## config.mk

```make
export PLATFORM = asap7
export DESIGN_NAME = sweep_sched
export DESIGN_NICKNAME = d
export VERILOG_FILES = /design/src/rtl/sweep_sched.sv
export SDC_FILE = /design/constraint.sdc
export NUM_CORES = 1
export LEC_CHECK = 0
export BUFFER_PORTS_ARGS = -buffer_cell BUFx4_ASAP7_75t_R
export CORE_MARGIN = 1
export CORE_UTILIZATION = 60
export CORNER = BC
export DETAILED_ROUTE_END_ITERATION = 6
export HOLD_SLACK_MARGIN = 8.0
export PLACE_DENSITY_LB_ADDON = 0.08
export SLEW_MARGIN = 10
export SYNTH_ARGS = -nofsm -noshare
export SYNTH_HDL_FRONTEND = slang
export SYNTH_SLANG_ARGS = --single-unit
```

## constraint.sdc

```tcl
# times in ps, capacitances in fF
create_clock -name CLOCK_50 -period 620 [get_ports CLOCK_50]
set_input_delay 62 -clock CLOCK_50 [delete_from_list [all_inputs] [get_ports CLOCK_50]]
set_output_delay 62 -clock CLOCK_50 [all_outputs]
set_load 10 [all_outputs]
```

## src/rtl/sweep_sched.sv

```systemverilog
// rtl/sweep_sched.sv - tick-aligned frequency sweep generator for the DDS phase increment
module sweep_sched #(
  parameter int W    = 10,
  parameter int DW   = 16,
  parameter int LOOP = 0
) (
  input  logic          CLOCK_50,
  input  logic          rst_n,
  input  logic          tick,
  input  logic          start,
  input  logic          stop,
  input  logic [W-1:0]  f_start,
  input  logic [W-1:0]  f_end,
  input  logic [W-1:0]  step,
  input  logic [DW-1:0] dwell,
  output logic [W-1:0]  incr,
  output logic          busy,
  output logic          done
);

  typedef enum logic [1:0] {S_IDLE, S_HOLD, S_STEP} state_t;

  state_t        state_q, state_d;
  logic [W-1:0]  incr_q, incr_d;
  logic [DW-1:0] cnt_q, cnt_d;
  logic [W-1:0]  start_q, start_d;
  logic [W-1:0]  end_q, end_d;
  logic [W-1:0]  step_q, step_d;
  logic [DW-1:0] dwell_q, dwell_d;
  logic          up_q, up_d;
  logic          final_q, final_d;
  logic          done_q, done_d;

  logic [W:0]    sum;
  logic [W:0]    diff;
  logic [DW-1:0] last_cnt;
  logic          up_clamp;
  logic          dn_clamp;

  // W+1 bit arithmetic exposes carry/borrow so the clamp never wraps.
  assign sum      = {1'b0, incr_q} + {1'b0, step_q};
  assign diff     = {1'b0, incr_q} - {1'b0, step_q};
  assign last_cnt = (dwell_q == '0) ? '0 : dwell_q - DW'(1);
  assign up_clamp = (sum >= {1'b0, end_q}) || (step_q == '0);
  assign dn_clamp = diff[W] || (diff[W-1:0] <= end_q) || (step_q == '0);

  always_comb begin
    state_d = state_q;
    incr_d  = incr_q;
    cnt_d   = cnt_q;
    start_d = start_q;
    end_d   = end_q;
    step_d  = step_q;
    dwell_d = dwell_q;
    up_d    = up_q;
    final_d = final_q;
    done_d  = 1'b0;

    if (stop) begin
      state_d = S_IDLE;
      incr_d  = '0;
      cnt_d   = '0;
      final_d = 1'b0;
    end else begin
      unique case (state_q)
        S_IDLE: begin
          incr_d = '0;
          if (start) begin
            state_d = S_HOLD;
            start_d = f_start;
            end_d   = f_end;
            step_d  = step;
            dwell_d = dwell;
            up_d    = (f_end >= f_start);
            final_d = (f_end == f_start);
            incr_d  = f_start;
            cnt_d   = '0;
          end
        end
        S_HOLD: begin
          if (tick) begin
            if (cnt_q == last_cnt) begin
              cnt_d = '0;
              if (!final_q) begin
                state_d = S_STEP;
              end else if (LOOP != 0) begin
                incr_d  = start_q;
                final_d = (start_q == end_q);
              end else begin
                state_d = S_IDLE;
                incr_d  = '0;
                final_d = 1'b0;
                done_d  = 1'b1;
              end
            end else begin
              cnt_d = cnt_q + DW'(1);
            end
          end
        end
        S_STEP: begin
          state_d = S_HOLD;
          cnt_d   = '0;
          if (up_q ? up_clamp : dn_clamp) begin
            incr_d  = end_q;
            final_d = 1'b1;
          end else begin
            incr_d  = up_q ? sum[W-1:0] : diff[W-1:0];
          end
        end
        default: begin
          state_d = S_IDLE;
          incr_d  = '0;
        end
      endcase
    end
  end

  always_ff @(posedge CLOCK_50 or negedge rst_n) begin
    if (!rst_n) begin
      state_q <= S_IDLE;
      incr_q  <= '0;
      cnt_q   <= '0;
      start_q <= '0;
      end_q   <= '0;
      step_q  <= '0;
      dwell_q <= '0;
      up_q    <= 1'b0;
      final_q <= 1'b0;
      done_q  <= 1'b0;
    end else begin
      state_q <= state_d;
      incr_q  <= incr_d;
      cnt_q   <= cnt_d;
      start_q <= start_d;
      end_q   <= end_d;
      step_q  <= step_d;
      dwell_q <= dwell_d;
      up_q    <= up_d;
      final_q <= final_d;
      done_q  <= done_d;
    end
  end

  assign incr = incr_q;
  assign busy = (state_q != S_IDLE);
  assign done = done_q;

endmodule

```

==> results of run 1 <==
## sequential cells by signal, indices dropped and copies added (netlist names)
signal	count
incr	10
cnt_q	16
state_q	2
dwell_q	16
end_q	10
up_q	1
step_q	10
done	1
final_q	1
## per-layer routing
metal | share of wire (%) | global-route usage [%]
M2 | 33 | 23.41
M3 | 54 | 24.55
M4 | 8.8 | 2.351
M5 | 4.5 | 4.272
M6 | 0 | 0
M7 | 0 | 0
## metrics by stage
| step | power (mW) | worst slack, ps | hold slack [ps] | utilization (%) | instances |
|---|---|---|---|---|---|
| 6_report | 0.6114 | 121.2 | 31.78 | 69.63 | 785 |
| 5_1_grt | 0.6308 | 104.6 | 28.59 | 69.63 | 785 |
| 4_1_cts | 0.6109 | 123.5 | 30.93 | 69.63 | 785 |
| 3_5_place_dp | 0.4922 | 129.3 | 52.08 | 68.35 | 771 |
| 3_3_place_gp | 0.4885 | 140.8 | 52.23 | 68.35 | 771 |
| 2_1_floorplan | 0.4561 | 147.0 | 45.10 | - | 658 |
## worst max path at each step
| stage | startpoint | endpoint | slack, ps | depth (start not counted) |
|---|---|---|---|---|
| floorplan | incr[0] | incr[2] | 147 | 19 |
| global placement | incr[0] | incr[1] | 141 | 18 |
| detailed placement | incr[0] | incr[5] | 129 | 18 |
| CTS | incr[0] | incr[5] | 123 | 18 |
| global route | incr[0] | incr[5] | 105 | 18 |
| finish | incr[0] | incr[5] | 121 | 18 |
## Yosys cell counts, types with 10 or more instances
cell type    count  share of area [%]
OAI21x1         12                1.7
OR3x1           16                1.7
INVx1           56                3.0
DFFASRHQNx1     67                 32
MAJx2           30                4.9
OA31x2          10                2.7
OA21x2          16                2.0
AOI21x1         17                2.5
XNOR2x2         37                7.4
AND2x2          20                2.2
OR2x2           10                1.1
AND3x1          59                6.4
XOR2x2          21                4.2
NAND2x1         21                2.3
AO21x1          64                7.0
BUFx2           23                2.1
NOR2x1          28                3.0
## final cells by class
type                    instances  area (sq um)
fillers                       712         39.61
multi-input cells             433         49.48
clock inverters                 1       0.08748
flip-flops and latches         67         25.40
repair buffers                 62         6.328
tie cells                      67         2.931
well taps                      84         2.449
inverters                      58         2.566
clock buffers                  13         1.575
## worst max-delay path, delay by kind of cell, from the launching register on
| kind | cells | cell delay (ps) |
|---|---|---|
| compound gates | 6 | 124 |
| fa+ha+maj | 8 | 209 |
| buf+inv | 1 | 13 |
| flops | 1 | 56 |
| simple gates | 3 | 78 |
## power by group through the flow
stage	clock, mW	sequential [mW]	combinational, mW
2_1_floorplan	0	0.164	0.292
3_5_place_dp	0	0.181	0.311
4_1_cts	0.120	0.178	0.312
3_3_place_gp	0	0.181	0.308
6_report	0.120	0.178	0.313
5_1_grt	0.125	0.181	0.325
## cell families (layout without fill, tap and decap cells)
family / after synthesis / count (layout) / share of synthesized area, %
buffers and inverters: 91 / 134 / 6.801
other: 1 / 67 / 0.05441
adders and majority gates: 35 / 35 / 6.166
xor gates and xnor gates: 60 / 60 / 12.01
and+or+nand+nor: 181 / 181 / 20.96
AOI/OAI and AO/OA: 157 / 157 / 22.42
DFF: 67 / 67 / 31.59
==> key figures, run 1 <==
Layout
  • Leading cell type in the layout, fill and taps excluded: BUFx4
  • Final instance area: ~91 sq um
  • Area grow syn2layout: 12.97%
  • Share of layout cells above drive strength 1: between 30% and 40%
  • Commonest cells after routing, fill and taps aside: 71 x BUFx4, 67 x DFFASRHQNx1, 67 x TIEHIx1, 64 x AO21x1, 59 x AND3x1
  • Diodes inserted: 0
  • Layout net count: between 700 and 800

Setup path
  • Worst path cell trace: OR2x2 > MAJx2 > MAJx2 > MAJx2 > MAJx2 > MAJx2 > MAJx2 > FAx1 > INVx1 > FAx1 > OA211x2 > AO221x1 > AOI21x1 > OAI21x1 > AOI21x1 > OR2x2 > AND3x1 > OA31x2
  • Startpoint Class: flop
  • Cells on worst reg2reg path: 18
  • Most used cell, CP: MAJx2
  • CP Class: reg -> reg
  • RR Endpoint: incr[5]
  • Critical path capture point type: flop
  • Critical path's slowest cell: FAx1
  • FF-to-FF Start: incr[0]
  • Crit-path max FO: 9
  • Worst path max stage delay: around 63 ps
  • Critical Path RT: 653 ps
  • Crit path DAT: 532 ps
  • Reg-to-reg slack, setup: 121 ps

Die
  • Placement Rows: 42
  • Top-level I/O count: 63
  • Die ar.: around 180 sq um
  • Chip height: ~14 um
  • Initial Util: slightly above 60%
  • Die Wd: roughly 14 um
  • Core ar.: approximately 130 sq um

STA
  • Worst Tran Pin Value: around 150 ps
  • Setup TNS Final: 0 ps
  • Hold Fails Final Rpt: 0
  • Clock Skews: a little over 3 ps
  • RSZ-0062 raised after global routing: false
  • Tcrit/Tclk final: between 80% and 90%
  • Final setup viols: 0
  • Peak Freq: approximately 2000 MHz
  • Tmin final: between 400 and 500 ps
  • Final Slew Violations: 0
  • Rel. slew slack: between 50% and 60%

Logic synthesis
  • Seq cells post-synth: 67
  • Cell variety after synth: between 40 and 50
  • Synth Instances: slightly below 600
  • Mean post-synth cell area: 0.1358 sq um
  • Yosys warns: 1
  • Asr flop ratio synth: 100.0%
  • Post-synthesis sequential area ratio: between 30% and 40%
  • Post-Syn Area: ~80 sq um
  • Post-synth top flop: DFFASRHQNx1

Pwr
  • Leak: 50.36 nW
  • Internal power: between 300 and 400 uW
  • Clock power frac: 19.6%
  • VDD IR-drop max: approximately 2.1 mV
  • Logic pwr share: just over 50%
  • Flop pwr share: between 20 and 30%
  • Sw frac: around two fifths
  • NetSw: roughly 240 uW
  • Power per cell area: between 6000 and 7000 nW/um^2

Route
  • TritonRoute pass-1 iters: 3
  • WL M3: ~860 um
  • DRT Wirelength: about 1.6 mm
  • Drt wl/cell: ~2.0 um
  • M2 wire length: 525 um
  • DRC: 0
  • Vias/cell: 7.427
  • Vias after detailed routing: between 5000 and 6000
  • Iteration-0 DRC count of the detailed router: about 110
  • Remaining antenna violation count: 0
  • M4 wire length: 142 um

Hold path
  • Hold/Removal Path Class: in -> reg
  • Cell depth of the worst hold path: 2
  • WHS Endpoint: step_q[3]
  • Min-delay src: step[3]

Clock network
  • CTS tree: done
  • Max H-tree Level: 3
  • CTS Hold Bufs: 0
  • Clock buffer count from CTS: 9
  • Post-CTS Setup Inserts: 0
  • Root Driver: BUFx4
  • Clock Tree Buf Depth: 2
  • Worst-path clk slew: 17 ps
  • CTS sink cnt: between 60 and 70
  • Clock Latency Late Sink: ~47 ps
  • Post_cts resized: 0

Place
  • HPWL Detailed: 1.227 mm
  • Placement-stage cell area: about 89 sq um
  • Count of input and output buffers: 62
  • Routability cong.: 0.5654

GRT
  • Vias in the first global route: approximately 5600
  • First-pass GRT wire length: ~2.6 mm
  • Global route overflow: 0
  • Largest net degree at the start of global routing: between 60 and 70
  • GR Util All Layers: between 10 and 15%

Flow run
  • Max capacitance violation total: 0

Status
  • Outcome: complete, no violations
Power figures use the tool's default switching activity.
==> inputs of run 2 (changes only) <==
--- a/config.mk
+++ b/config.mk
@@ -5,9 +5,10 @@
 export SDC_FILE = /design/constraint.sdc
 export NUM_CORES = 1
 export LEC_CHECK = 0
+export ABC_AREA = 1
 export BUFFER_PORTS_ARGS = -buffer_cell BUFx4_ASAP7_75t_R
 export CORE_MARGIN = 1
-export CORE_UTILIZATION = 60
+export CORE_UTILIZATION = 56
 export CORNER = BC
 export DETAILED_ROUTE_END_ITERATION = 6
 export HOLD_SLACK_MARGIN = 8.0
==> constraint.sdc (replaced) <==
# times in ps, capacitances in fF
create_clock -name CLOCK_50 -period 420 [get_ports CLOCK_50]
set_input_delay 42 -clock CLOCK_50 [delete_from_list [all_inputs] [get_ports CLOCK_50]]
set_output_delay 42 -clock CLOCK_50 [all_outputs]
set_load 10 [all_outputs]
==> key figures, run 2 <==
Status
  • Outcome: complete, no violations

Logic synthesis
  • Mean post-synth cell area: 0.1227 sq um (-9.6%)
  • Cell variety after synth: 43 (-4.4%)
  • Post-synth top area cell: DFFASRHQNx1
  • Asr flop ratio synth: 100.0% (unchanged)
  • Seq cells post-synth: 67 (unchanged)
  • Area contributors post-synth: DFFASRHQNx1 26%, XOR2x2 9.0%, NAND2x1 8.5%
  • Post-synthesis sequential area ratio: 25.58% (-6.0 points)
  • Post-synth top flop: DFFASRHQNx1
  • Most frequent cell after synthesis: INVx1
  • Post-Syn Area: 99.29 sq um (+24%)
  • Yosys warns: 1 (unchanged)
  • Synth Instances: 809 (+37%)
  • Top cell types by occurrence after synthesis: 122 x INVx1, 97 x NAND2x1, 84 x NOR2x1
  • Post-synth top area share: 25.58% (-6.0 points)

Setup path
  • Critical path capture point type: flop
  • Worst path buffer plus inverter count: 2 (+1)
  • Worst path cell trace: NAND2x1 > AOI21x1 > NAND2x1 > NOR2x1 > OAI21x1 > AO22x2 > FAx1 > INVx1 > FAx1 > INVx1 > AOI22x1 > OA211x2 > NAND2x1 > OAI21x1 > NAND2x1 > AOI22x1 > OAI21x1 > AOI21x1 > OAI21x1
  • Crit-path leading delay family: compound AO/OA/AOI/OAI gates
  • Worst path max stage delay: 58 ps (-5 ps)
  • Startpoint Class: flop
  • Crit path DAT: 442 ps (-90 ps)
  • CP Class: reg -> reg
  • Reg-to-reg slack, setup: 13 ps (-108 ps)
  • Crit-path max FO: 10 (+1)
  • Stages on worst setup path: 19 (+1)
  • Cells on worst reg2reg path: 19 (+1)
  • Critical Path RT: 455 ps (-198 ps)
  • Critical path's slowest cell: DFFASRHQNx1

Pwr
  • Clock power frac: 6.7% (-13 points)
  • Total power: 2.747 mW (+350%)
  • Flop pwr share: 17.3% (-12 points)
  • Power per cell area: 24340 nW/um^2 (+260%)
  • Sw frac: 50.77% (+12 points)
  • Leak: 65.10 nW (+29%)
  • VDD IR-drop max: 5.587 mV (+170%)
  • NetSw: 1.395 mW (+480%)
  • Internal power: 1.352 mW (+260%)
  • Logic pwr share: 76.0% (+25 points)

Clock network
  • Clock Tree Buf Depth: 2 (unchanged)
  • Worst-path clk slew: 17 ps (about the same)
  • CTS tree: done
  • CTS sink cnt: 67 (unchanged)
  • Clock buffer count from CTS: 9 (unchanged)
  • Clock Latency Late Sink: 48 ps (about the same)
  • Max H-tree Level: 3 (unchanged)
  • Post_cts resized: 0 (unchanged)
  • Root Driver: BUFx4

Hold path
  • Hold/Removal Path Class: in -> reg
  • Cell depth of the worst hold path: 2 (unchanged)

Die
  • Die Wd: 15.32 um (+13%)
  • Core ar.: 175.7 sq um (+35%)
  • Top-level I/O count: 63 (unchanged)
  • Initial Util: 56.50% (-5.1 points)
  • Chip height: 15.32 um (+13%)
  • Placement Rows: 49 (+17%)
  • Die ar.: 234.5 sq um (+27%)

Route
  • DRT Wirelength: 2.039 mm (+27%)
  • Drt wl/cell: 1.947 um (-4.8%)
  • M2 wire length: 710 um (+35%)
  • M4 wire length: 132 um (-7.0%)
  • Remaining antenna violation count: 0 (unchanged)
  • Vias after detailed routing: 7106 (+22%)
  • Iteration-0 DRC count of the detailed router: 115 (+6.5%)
  • WL M3: 1.112 mm (+29%)
  • DRC: 0 (unchanged)
  • Vias/cell: 6.787 (-8.6%)
  • TritonRoute pass-1 iters: 4 (+1)

Place
  • Routability cong.: 0.6075 (+7.4%)
  • HPWL Detailed: 1.667 mm (+36%)
  • Count of input and output buffers: 62 (unchanged)

GRT
  • Vias in the first global route: 6832 (+21%)
  • Global route overflow: 0 (unchanged)
  • Largest net degree at the start of global routing: 68 (unchanged)
  • GR Util All Layers: 11.08% (-0.14 points)
  • First-pass GRT wire length: 3.266 mm (+24%)

STA
  • Peak Freq: 2457 MHz (+23%)
  • Worst Tran Pin Value: 153.1 ps (-0.8394 ps)
  • Tcrit/Tclk final: 96.91% (+16 points)
  • Final setup viols: 0 (unchanged)
  • Tmin final: 407.0 ps (-91.81 ps)
  • Setup TNS Final: 0 ps (unchanged)
  • Rel. slew slack: 52.16% (+0.26 points)
  • Hold Fails Final Rpt: 0 (unchanged)
  • Final Slew Violations: 0 (unchanged)
  • Clock Skews: 3.566 ps (+0.5045 ps)
  • RSZ-0062 raised after global routing: false

Layout
  • Share of layout cells above drive strength 1: 28.35% (-6.2 points)
  • Area grow syn2layout: 13.69%
  • Diodes inserted: 0 (unchanged)
  • Commonest cells after routing, fill and taps aside: 120 x INVx1, 96 x NAND2x1, 84 x NOR2x1, 71 x BUFx4
  • Largest regs: cnt_q x16, dwell_q x16
  • Leading cell type in the layout, fill and taps excluded: INVx1
  • Layout net count: 1001 (+33%)

Flow run
  • Max capacitance violation total: 0 (unchanged)
==> run 2: cell types whose count changed in the layout (fill, tap and decap cells not counted), moves of 21 or more <==
| cell | previous run | this run |
|---|---|---|
| AND3x1 | 59 | 38 |
| AO21x1 | 64 | 43 |
| AOI21x1 | 17 | 67 |
| BUFx3 | 0 | 23 |
| INVx1 | 56 | 120 |
| MAJx2 | 30 | 4 |
| NAND2x1 | 21 | 96 |
| NOR2x1 | 28 | 84 |
| OAI21x1 | 12 | 60 |
| XNOR2x2 | 37 | 14 |
| XOR2x2 | 21 | 56 |
==> run 2: layout make-up <==
type | instances | area [sq um]
timing repair buffer | 89 | 8.850
tap | 98 | 2.858
sequential | 67 | 25.40
fill | 1018 | 62.87
inverter | 127 | 5.686
clock inverter | 1 | 0.07290
multi-input combinational | 584 | 65.44
tie | 67 | 2.931
clock buffer | 14 | 1.648
==> run 2: worst paths after layout <==
| path | from | endpoint |
|---|---|---|
| setup / recovery | incr[1] | incr[0] |
| max in group asynchronous | rst_n | dwell_q[6] |
| min in group asynchronous | rst_n | end_q[9] |
| setup reg to reg | incr[1] | incr[0] |
| hold / removal | step[4] | step_q[4] |
| hold reg to reg | final_q | final_q |
==> run 2: metal layers <==
| layer | up-vias | GRT usage (%) | part of all wire [%] |
|---|---|---|---|
| M6 | 0 | 0 | 0 |
| M2 | 3928 | 23.33 | 35 |
| M4 | 71 | 1.591 | 6.5 |
| M5 | 0 | 3.826 | 4.1 |
| M3 | 331 | 24.82 | 55 |
| M1 | 2776 | - | - |
| M7 | - | 0 | 0 |
==> run 2: per-stage QoR <==
stage	area, sq um	hold slack (ps)	std cells	utilization [%]	setup WS, ps
floorplan	102.3	25.10	875	-	1.244
global placement	110.7	44.83	1027	62.97	19.08
detailed placement	110.7	45.33	1027	62.97	11.43
CTS	112.4	11.45	1042	63.95	8.560
global route	112.9	9.472	1047	64.23	0.1840
finish	112.9	12.44	1047	64.23	13.00
==> run 2: repair_timing <==
item,CTS,global route
hold endpoints to repair,0,5
setup buffers,0,4
hold buffers,0,1
endpoints found under the setup margin,0,10
==> run 2: power by group through the flow <==
| stage | registers, mW | clock network [mW] | logic, mW |
|---|---|---|---|
| 2_1_floorplan | 0.446 | 0 | 1.87 |
| 3_3_place_gp | 0.480 | 0 | 2.04 |
| 3_5_place_dp | 0.482 | 0 | 2.06 |
| 4_1_cts | 0.476 | 0.185 | 2.06 |
| 5_1_grt | 0.483 | 0.192 | 2.17 |
| 6_report | 0.475 | 0.183 | 2.09 |
==> run 2: cells by family after synthesis <==
kind of cell	after synthesis	share of synthesized area [%]
xor gates and xnor gates	74	12.01
and+or+nand+nor	286	28.14
buffers and inverters	157	8.546
other	1	0.04405
DFF	67	25.58
AOI/OAI and AO/OA	215	24.13
adders and majority gates	9	1.557
==> inputs of run 3 (changes only) <==
--- a/config.mk
+++ b/config.mk
@@ -5,10 +5,9 @@
 export SDC_FILE = /design/constraint.sdc
 export NUM_CORES = 1
 export LEC_CHECK = 0
-export ABC_AREA = 1
 export BUFFER_PORTS_ARGS = -buffer_cell BUFx4_ASAP7_75t_R
 export CORE_MARGIN = 1
-export CORE_UTILIZATION = 56
+export CORE_UTILIZATION = 55
 export CORNER = BC
 export DETAILED_ROUTE_END_ITERATION = 6
 export HOLD_SLACK_MARGIN = 8.0
==> key figures, run 3 (synthesis gave the netlist of run 1 again) <==
STA
  • Setup WS post-layout: -29.47 ps (-42.47 ps)
  • Peak Freq: 2225 MHz (-9.4%)
  • Hold Fails Final Rpt: 0 (unchanged)
  • Tmin final: 449.5 ps (+42.47 ps)
  • Final setup viols: 11 (+11)
  • Worst Tran Pin Value: 182.3 ps (+29.27 ps)
  • Rel. slew slack: 43.02% (-9.1 points)
  • Clock Skews: 3.658 ps (+0.09226 ps)
  • RSZ-0062 raised after global routing: true
  • Hold WS: 1.704 ps (-10.74 ps)
  • Final Slew Violations: 0 (unchanged)
  • Setup TNS Final: -291.8 ps (-291.8 ps)
  • Tcrit/Tclk final: 107.0% (+10 points)

Pwr
  • Power per cell area: 10170 nW/um^2 (-58%)
  • Leak: 53.71 nW (-18%)
  • VDD IR-drop max: 3.349 mV (-40%)

Clock network
  • Worst-path clk slew: 18 ps (about the same)
  • CTS Hold Bufs: 0 (unchanged)
  • Clock buffer count from CTS: 9 (unchanged)
  • CTS tree: done
  • Max H-tree Level: 3 (unchanged)
  • Clock Tree Buf Depth: 2 (unchanged)
  • Root Driver: BUFx4
  • CTS sink cnt: 67 (unchanged)
  • Clock Latency Late Sink: 48 ps (about the same)

Hold path
  • Hold/Removal Path Class: in -> async

Place
  • HPWL Detailed: 1.279 mm (-23%)
  • Count of input and output buffers: 62 (unchanged)
  • Routability cong.: 0.5799 (-4.5%)

Route
  • Vias/cell: 7.304 (+7.6%)
  • DRT Wirelength: 1.666 mm (-18%)
  • Remaining antenna violation count: 0 (unchanged)
  • DRC: 0 (unchanged)
  • Drt wl/cell: 2.032 um (+4.3%)
  • Vias after detailed routing: 5989 (-16%)
  • TritonRoute pass-1 iters: 4 (unchanged)
  • Iteration-0 DRC count of the detailed router: 139 (+21%)

Layout
  • Largest regs: cnt_q x16, dwell_q x16
  • Diodes inserted: 0 (unchanged)
  • Layout fillers: 789 (-22%)
  • Share of layout cells above drive strength 1: 37.30% (+8.9 points)
  • Layout net count: 783 (-22%)
  • Area grow syn2layout: 16.85%
  • Commonest cells after routing, fill and taps aside: 71 x BUFx4, 67 x DFFASRHQNx1, 67 x TIEHIx1, 64 x AO21x1, 59 x AND3x1
  • Leading cell type in the layout, fill and taps excluded: BUFx4
  • Final core occ: 65.66% (+1.4 points)

GRT
  • Largest net degree at the start of global routing: 68 (unchanged)
  • First-pass GRT wire length: 2.657 mm (-19%)
  • Vias in the first global route: 5635 (-18%)
  • GR Util All Layers: 10.55% (-0.53 points)
  • Global route overflow: 0 (unchanged)

Setup path
  • Crit path DAT: 484 ps (+42 ps)
  • Crit-path leading delay family: adder cells
  • Worst path max stage delay: 45 ps (-13 ps)
  • Worst path buffer plus inverter count: 2 (unchanged)
  • Crit-path max FO: 9 (-1)
  • Critical path's slowest cell: DFFASRHQNx1
  • Startpoint Class: flop
  • Critical Path RT: 455 ps (about the same)
  • CP Class: reg -> reg
  • Most used cell, CP: MAJx2
  • Worst path cell trace: OR2x2 > MAJx2 > MAJx2 > MAJx2 > MAJx2 > MAJx2 > MAJx2 > FAx1 > INVx1 > FAx1 > INVx1 > FAx1 > AO221x1 > AOI21x1 > OAI21x1 > AOI21x1 > OR2x6 > AND3x1 > OA31x2
  • Critical path capture point type: flop

Flow run
  • Max capacitance violation total: 0 (unchanged)

Die
  • Top-level I/O count: 63 (unchanged)
  • Chip height: 14.09 um (-8.0%)
  • Initial Util: 56.20% (-0.30 points)
  • Die ar.: 198.5 sq um (-15%)
  • Placement Rows: 44 (-10%)
  • Core ar.: 143.1 sq um (-19%)
  • Die Wd: 14.09 um (-8.0%)

Status
  • Failing checks: negative setup slack
  • Outcome: finished, violations left
## run 3: cell types whose count changed in the layout (fill, tap and decap cells not counted), moves of 9 or more
| cell | previous run | this run |
|---|---|---|
| OR3x1 | 1 | 16 |
| AO22x1 | 0 | 9 |
| AOI21x1 | 67 | 17 |
| AO21x1 | 43 | 64 |
| XOR2x2 | 56 | 21 |
| INVx1 | 120 | 56 |
| OA31x2 | 0 | 10 |
| NAND2x1 | 96 | 21 |
| MAJx2 | 4 | 30 |
| NOR2x1 | 84 | 28 |
| AND3x1 | 38 | 59 |
| XNOR2x2 | 14 | 37 |
| OAI21x1 | 60 | 12 |
## run 3: routing by layer
| metal | track usage, % | routed length (um) | share of wire (%) |
|---|---|---|---|
| M2 | 21.68 | 566 | 34 |
| M3 | 23.62 | 915 | 55 |
| M4 | 1.862 | 113 | 6.8 |
| M5 | 3.801 | 70 | 4.2 |
| M6 | 0 | 0 | 0 |
| M7 | 0 | 0 | 0 |
## run 3: area by class of cell
| class | instances | area, sq um | area share (%) |
|---|---|---|---|
| inverter | 58 | 2.566 | 2.732 |
| clock inverter | 2 | 0.1750 | 0.1862 |
| timing repair buffer | 91 | 8.923 | 9.499 |
| clock buffer | 14 | 1.808 | 1.925 |
| multi-input combinational | 433 | 49.57 | 52.77 |
| tie | 67 | 2.931 | 3.120 |
| tap | 88 | 2.566 | 2.732 |
| sequential | 67 | 25.40 | 27.04 |
## run 3: what timing repair did
item	4_1_cts	5_1_grt
gates resized for setup	1	0
pin swaps	5	1
setup buffers	1	0
setup endpoints to repair	11	11
## run 3: worst paths after layout
check,from,endpoint,slack [ps],cells after the start
max in group asynchronous,rst_n,done,359,1
min in group CLOCK_50,dwell[14],dwell_q[14],11,2
max,step_q[0],incr[3],-29,19
min reg2reg,final_q,done,52,2
min,rst_n,step_q[8],2,1
max reg2reg,step_q[0],incr[3],-29,19
## run 3: report_power, final
group | switching, mW | leakage (nW) | total (mW) | internal [mW]
combinational | 0.232 | 44.8 | 0.503 | 0.272
sequential | 0.0421 | 7.32 | 0.250 | 0.208
clock | 0.0921 | 1.62 | 0.202 | 0.110
## run 3: stage by stage
step	setup slack, ps	area, sq um	power [mW]	std cells
finish	-29.47	93.94	0.9554	820
global route	-41.93	93.94	0.9845	820
CTS	-26.48	93.94	0.9557	820
detailed placement	-29.03	91.78	0.7519	803
global placement	-17.25	91.78	0.7474	803
floorplan	-44.89	83.35	0.6759	658
